$ cat config.mk
export PLATFORM = asap7
export DESIGN_NAME = seq_pattern_tx
export DESIGN_NICKNAME = d
export VERILOG_FILES = /design/src/rtl/seq_pkg.sv /design/src/rtl/seq_pattern_tx.sv
export SDC_FILE = /design/constraint.sdc
export NUM_CORES = 1
export LEC_CHECK = 0
export BUFFER_PORTS_ARGS = -buffer_cell BUFx2_ASAP7_75t_R
export CORE_MARGIN = 1
export CORE_UTILIZATION = 58
export CORNER = TC
export CTS_CLUSTER_DIAMETER = 15
export DETAILED_ROUTE_END_ITERATION = 16
export PLACE_DENSITY_LB_ADDON = 0.25
export REMOVE_ABC_BUFFERS = 1
export SLEW_MARGIN = 25
export SYNTH_ARGS = -nofsm -noshare
export SYNTH_HDL_FRONTEND = slang
export SYNTH_SLANG_ARGS = --single-unit
$ cat constraint.sdc
# times in ps, capacitances in fF
create_clock -name clk -period 309 [get_ports clk]
set_input_delay 30.9 -clock clk [delete_from_list [all_inputs] [get_ports clk]]
set_output_delay 30.9 -clock clk [all_outputs]
set_load 1 [all_outputs]
$ cat src/rtl/seq_pkg.sv
// Shared types and defaults for the serial pattern transmitter.
// The default pattern is the one the 0110011 Moore detector recognises.
package seq_pkg;

   typedef enum logic [1:0] {
      IDLE   = 2'd0,
      SEND   = 2'd1,
      GAP    = 2'd2,
      FINISH = 2'd3
   } state_t;

   localparam int                     DEF_PAT_LEN = 7;
   localparam logic [DEF_PAT_LEN-1:0] DEF_PATTERN = 7'b0110011;

endpackage

$ cat src/rtl/seq_pattern_tx.sv
// Serial pattern transmitter: sends PATTERN MSB first on o_w, i_count times,
// with i_gap idle cycles between repetitions. All outputs are registered.
module seq_pattern_tx
   import seq_pkg::*;
#(
   parameter int                 PAT_LEN    = DEF_PAT_LEN,
   parameter logic [PAT_LEN-1:0] PATTERN    = DEF_PATTERN,
   parameter logic               IDLE_LEVEL = 1'b1
) (
   input  logic       clk,
   input  logic       reset,
   input  logic       i_start,
   input  logic [3:0] i_count,
   input  logic [3:0] i_gap,
   input  logic       i_abort,
   output logic       o_w,
   output logic       o_frame,
   output logic       o_busy,
   output logic       o_done,
   output logic [3:0] o_reps_sent,
   output state_t     o_state
);

   localparam int                 IDX_W    = $clog2(PAT_LEN);
   localparam logic [IDX_W-1:0]   LAST_IDX = IDX_W'(PAT_LEN - 1);

   // Handshake: i_start is honoured only in IDLE with a non-zero i_count;
   // o_busy then stays high until the cycle after the one-cycle o_done pulse,
   // or drops the cycle after i_abort is seen in SEND/GAP (no o_done then).
   state_t           r_state;
   logic [IDX_W-1:0] r_bit_idx;
   logic [3:0]       r_gap_cnt;
   logic [3:0]       r_count;
   logic [3:0]       r_gap;
   logic [3:0]       r_reps;
   logic             r_w;
   logic             r_frame;
   logic             r_busy;
   logic             r_done;

   logic [IDX_W-1:0] w_idx_dec;
   logic [3:0]       w_reps_inc;
   logic             w_last_rep;

   assign w_idx_dec  = r_bit_idx - IDX_W'(1);
   assign w_reps_inc = r_reps + 4'd1;
   assign w_last_rep = (w_reps_inc == r_count);

   always_ff @(posedge clk or negedge reset) begin
      if (!reset) begin
         r_state   <= IDLE;
         r_bit_idx <= '0;
         r_gap_cnt <= '0;
         r_count   <= '0;
         r_gap     <= '0;
         r_reps    <= '0;
         r_w       <= IDLE_LEVEL;
         r_frame   <= 1'b0;
         r_busy    <= 1'b0;
         r_done    <= 1'b0;
      end else begin
         case (r_state)
            IDLE: begin
               r_done <= 1'b0;
               if (i_start && (i_count != 4'd0)) begin
                  r_count   <= i_count;
                  r_gap     <= i_gap;
                  r_reps    <= '0;
                  r_bit_idx <= LAST_IDX;
                  r_w       <= PATTERN[LAST_IDX];
                  r_frame   <= 1'b1;
                  r_busy    <= 1'b1;
                  r_state   <= SEND;
               end
            end

            SEND: begin
               if (i_abort) begin
                  // Abort wins over the end-of-repetition decision below.
                  r_w     <= IDLE_LEVEL;
                  r_frame <= 1'b0;
                  r_busy  <= 1'b0;
                  r_state <= IDLE;
               end else if (r_bit_idx == '0) begin
                  r_reps <= w_reps_inc;
                  if (w_last_rep) begin
                     r_w     <= IDLE_LEVEL;
                     r_frame <= 1'b0;
                     r_done  <= 1'b1;
                     r_state <= FINISH;
                  end else if (r_gap == 4'd0) begin
                     r_bit_idx <= LAST_IDX;
                     r_w       <= PATTERN[LAST_IDX];
                  end else begin
                     r_gap_cnt <= r_gap;
                     r_w       <= IDLE_LEVEL;
                     r_frame   <= 1'b0;
                     r_state   <= GAP;
                  end
               end else begin
                  r_bit_idx <= w_idx_dec;
                  r_w       <= PATTERN[w_idx_dec];
               end
            end

            GAP: begin
               r_gap_cnt <= r_gap_cnt - 4'd1;
               if (i_abort) begin
                  r_busy  <= 1'b0;
                  r_state <= IDLE;
               end else if (r_gap_cnt == 4'd1) begin
                  r_bit_idx <= LAST_IDX;
                  r_w       <= PATTERN[LAST_IDX];
                  r_frame   <= 1'b1;
                  r_state   <= SEND;
               end
            end

            FINISH: begin
               r_done  <= 1'b0;
               r_busy  <= 1'b0;
               r_state <= IDLE;
            end

            default: begin
               r_w     <= IDLE_LEVEL;
               r_frame <= 1'b0;
               r_busy  <= 1'b0;
               r_done  <= 1'b0;
               r_state <= IDLE;
            end
         endcase
      end
   end

   assign o_w         = r_w;
   assign o_frame     = r_frame;
   assign o_busy      = r_busy;
   assign o_done      = r_done;
   assign o_reps_sent = r_reps;
   assign o_state     = r_state;

endmodule

==> results.yml <==
min_path:
  hold_path_startpoint: "i_abort"
  hold_path_depth: 3
  hold_end: "r_bit_idx[1]"
  worst_hold_path_type: "in -> reg"
timing:
  maxSlewHeadroom_pct: 65.25
  timing.fmax_mhz: 3572
  setup_viol: 0
  post-route-period-util_pct: 90.59
  worst_hold_slack_ps: 3.337
  final_max_slew_viol_count: 0
  worst-slew-pin-transition_ps: 111.2
  unrepaired_setup_endpoints_after_global_routing: "false"
  timing_hold_violations_final: 0
  tns_ps: 0
  skew_ps: 4.587
  finalWorstPathRequiredPeriod_ps: 279.9
cells_and_area:
  multi_input_comb_area_um2: 12.16
  antennaDiodeCount: 0
  area_delta_synth_final_pct: 19.37
  layout-drive-gt1-share_pct: 32.86
  mostFrequentLayoutCell: "BUFx2_ASAP7_75t_R"
  nFillCells: 199
  layout_common_cells: "30 x BUFx2_ASAP7_75t_R, 25 x DFFASRHQNx1_ASAP7_75t_R, 25 x TIEHIx1_ASAP7_75t_R"
  final_core_util_pct: 70.69
  final_nets: 226
  layout.area.seq_um2: 9.477
clock_tree:
  clk_pin_slew_worst_paths_ps: 41
  number_of_gates_given_a_new_drive_strength_after_cts: 0
  h-tree-depth: 1
  cts_root_buffer: "BUFx2_ASAP7_75t_R"
  clock_sinks: 25
  clkLatencyLatePin_ps: 50
  tritoncts_clock_tree: "done"
  cts.repair_timing.setup_buffer_count: 0
  cts_made_buffers: 3
  max-clock-path-buffers: 2
pwr:
  leakage_nw: 18.96
  ir_drop_uv: 3208
  power.density_nw_per_um2: 11760
logic_synthesis:
  synth.ff_latch_count: 25
  synth.avg_cell_area_um2: 0.1440
  seq_area_frac_synth_pct: 41.14
  async_flop_share_pct: 100.0
  netlist-cell-type-count: 37
  postSynth.topFlopCell: "DFFASRHQNx1_ASAP7_75t_R"
  synthesis.instances: 160
  yosys_warnings: 1
  cell_area_after_synthesis_um2: 23.04
global_routing:
  groute.usage.overall_pct: 7.948
  grt_first_pass_wirelength_um: 701
  grt_overflow: 0
  vias_in_the_first_global_route: 1537
  largest_net_degree_at_the_start_of_global_routing: 26
floorplan:
  start_util_pct: 59.22
  die_area_um2: 68.92
  fp.dieH_um: 8.302
  io_pins: 22
  rows: 23
  die_w_um: 8.302
  core_um2: 38.90
drt:
  highest-signal-layer: "M5"
  drt_first_pass_iters: 3
  m4RoutedLength_um: 48
  m3_wirelength_um: 217
  drc_errors: 0
  post_drt_via_cell_ratio: 6.687
  antenna_left: 0
  wirelength_m2_um: 157
  dr_total_vias: 1732
  wire_per_inst_um: 1.668
  drt_first_iter_violations: 66
  routed_wirelength_um: 432
critical_path:
  worst_r2r_startpoint: "o_reps_sent[2]"
  timing.setup.critical_path_class: "reg -> reg"
  crit_path_start_kind: "register"
  crit_path_max_fanout: 11
  worst_setup_path_end_kind: "register"
  worst_ep_required_time_ps: 345
  worst_r2r_path_depth: 5
  ff2ff_setup_slack_ps: 29
  r2r_end: "o_state[1]"
  worst_ep_arrival_time_ps: 316
place:
  final_weighted_congestion_of_routability_driven_global_placement: 0.5289
  detailed_placement_wirelength_estimate_um: 336.8
  number_of_port_buffers: 21
status:
  run_status: "completed"
flow_run:
  maxCapViolations: 0
layout make-up:
class,instances,area share (%)
multi-input cells,111,44.22
flip-flops and latches,25,34.46
tie cells,25,3.977
inverters,18,3.234
clock buffers,4,1.060
well taps,46,4.878
repair buffers,30,8.165
cell usage after synthesis, types with 3 or more instances:
| library cell | number | area, µm² |
|---|---|---|
| DFFASRHQNx1_ASAP7_75t_R | 25 | 9.477 |
| AO21x1_ASAP7_75t_R | 18 | 1.575 |
| INVx1_ASAP7_75t_R | 15 | 0.6561 |
| AND2x2_ASAP7_75t_R | 9 | 0.7873 |
| AND3x1_ASAP7_75t_R | 9 | 0.7873 |
| NAND2x1_ASAP7_75t_R | 8 | 0.6998 |
| OA21x2_ASAP7_75t_R | 8 | 0.8165 |
| NOR2x1_ASAP7_75t_R | 7 | 0.6124 |
| OR3x1_ASAP7_75t_R | 7 | 0.6124 |
| AND4x1_ASAP7_75t_R | 6 | 0.6124 |
| AOI211x1_ASAP7_75t_R | 4 | 0.6998 |
| OR4x1_ASAP7_75t_R | 4 | 0.4082 |
| XNOR2x2_ASAP7_75t_R | 4 | 0.6415 |
| OA211x2_ASAP7_75t_R | 3 | 0.3499 |
| OAI21x1_ASAP7_75t_R | 3 | 0.3499 |
cells by family (layout without fill, tap and decap cells):
family          count (synthesis)  after routing  share of synthesized area [%]
simple gates                   59             59                          24.68
compound gates                 44             44                          22.53
flops                          25             25                          41.14
buf+inv                        23             52                          5.886
xor+xnor                        7              7                          5.000
fa+ha+maj                       1              1                         0.5696
other cells                     1             25                         0.1899
registers in the layout, indices dropped and copies added, names as in the netlist, 2 cells and up:
signal       flops
r_bit_idx        3
o_reps_sent      4
o_state          2
r_count          4
r_gap            4
r_gap_cnt        4
report_power, final:
group	total [mW]	switching [mW]	internal [mW]
combinational	0.137	0.0670	0.0700
clock	0.0414	0.0282	0.0133
sequential	0.145	0.0295	0.116
how the worst max path moves through the flow:
stage                   endpoint      startpoint  depth (start not counted)
global placement             o_w  o_reps_sent[2]                          5
CTS                   o_state[1]  o_reps_sent[2]                          5
finish                o_state[1]  o_reps_sent[2]                          5
floorplan           r_bit_idx[2]      o_state[1]                          5
detailed placement           o_w  o_reps_sent[2]                          5
global route        r_gap_cnt[2]  o_reps_sent[1]                          5
metrics by stage:
stage | worst slack, ps | cells | cell area, µm² | power, mW
finish | 29.08 | 259 | 27.50 | 0.3235
global route | 22.41 | 259 | 27.50 | 0.3337
CTS | 28.72 | 259 | 27.50 | 0.3235
detailed placement | 34.66 | 250 | 26.84 | 0.2832
global placement | 39.50 | 250 | 26.84 | 0.2810
floorplan | 33.55 | 179 | 23.62 | 0.2535
layer usage:
metal	global-route usage [%]	vias up
M7	0	-
M6	0	0
M5	1.730	0
M4	2.378	11
M3	16.79	121
M2	17.77	959
M1	-	641
critical path: stages (launching register included):
cell and delay (ps):
DFFASRHQNx1_ASAP7_75t_R 87, XOR2x2_ASAP7_75t_R 44, AND4x1_ASAP7_75t_R 32, OA31x2_ASAP7_75t_R 46, OA211x2_ASAP7_75t_R 35, OA21x2_ASAP7_75t_R 21
repair_timing:
item	in CTS	in global routing
hold buffers	5	0
hold endpoints to repair	28	0
setup endpoints to repair	0	0
Note: power is estimated with default switching activity, not from simulation.
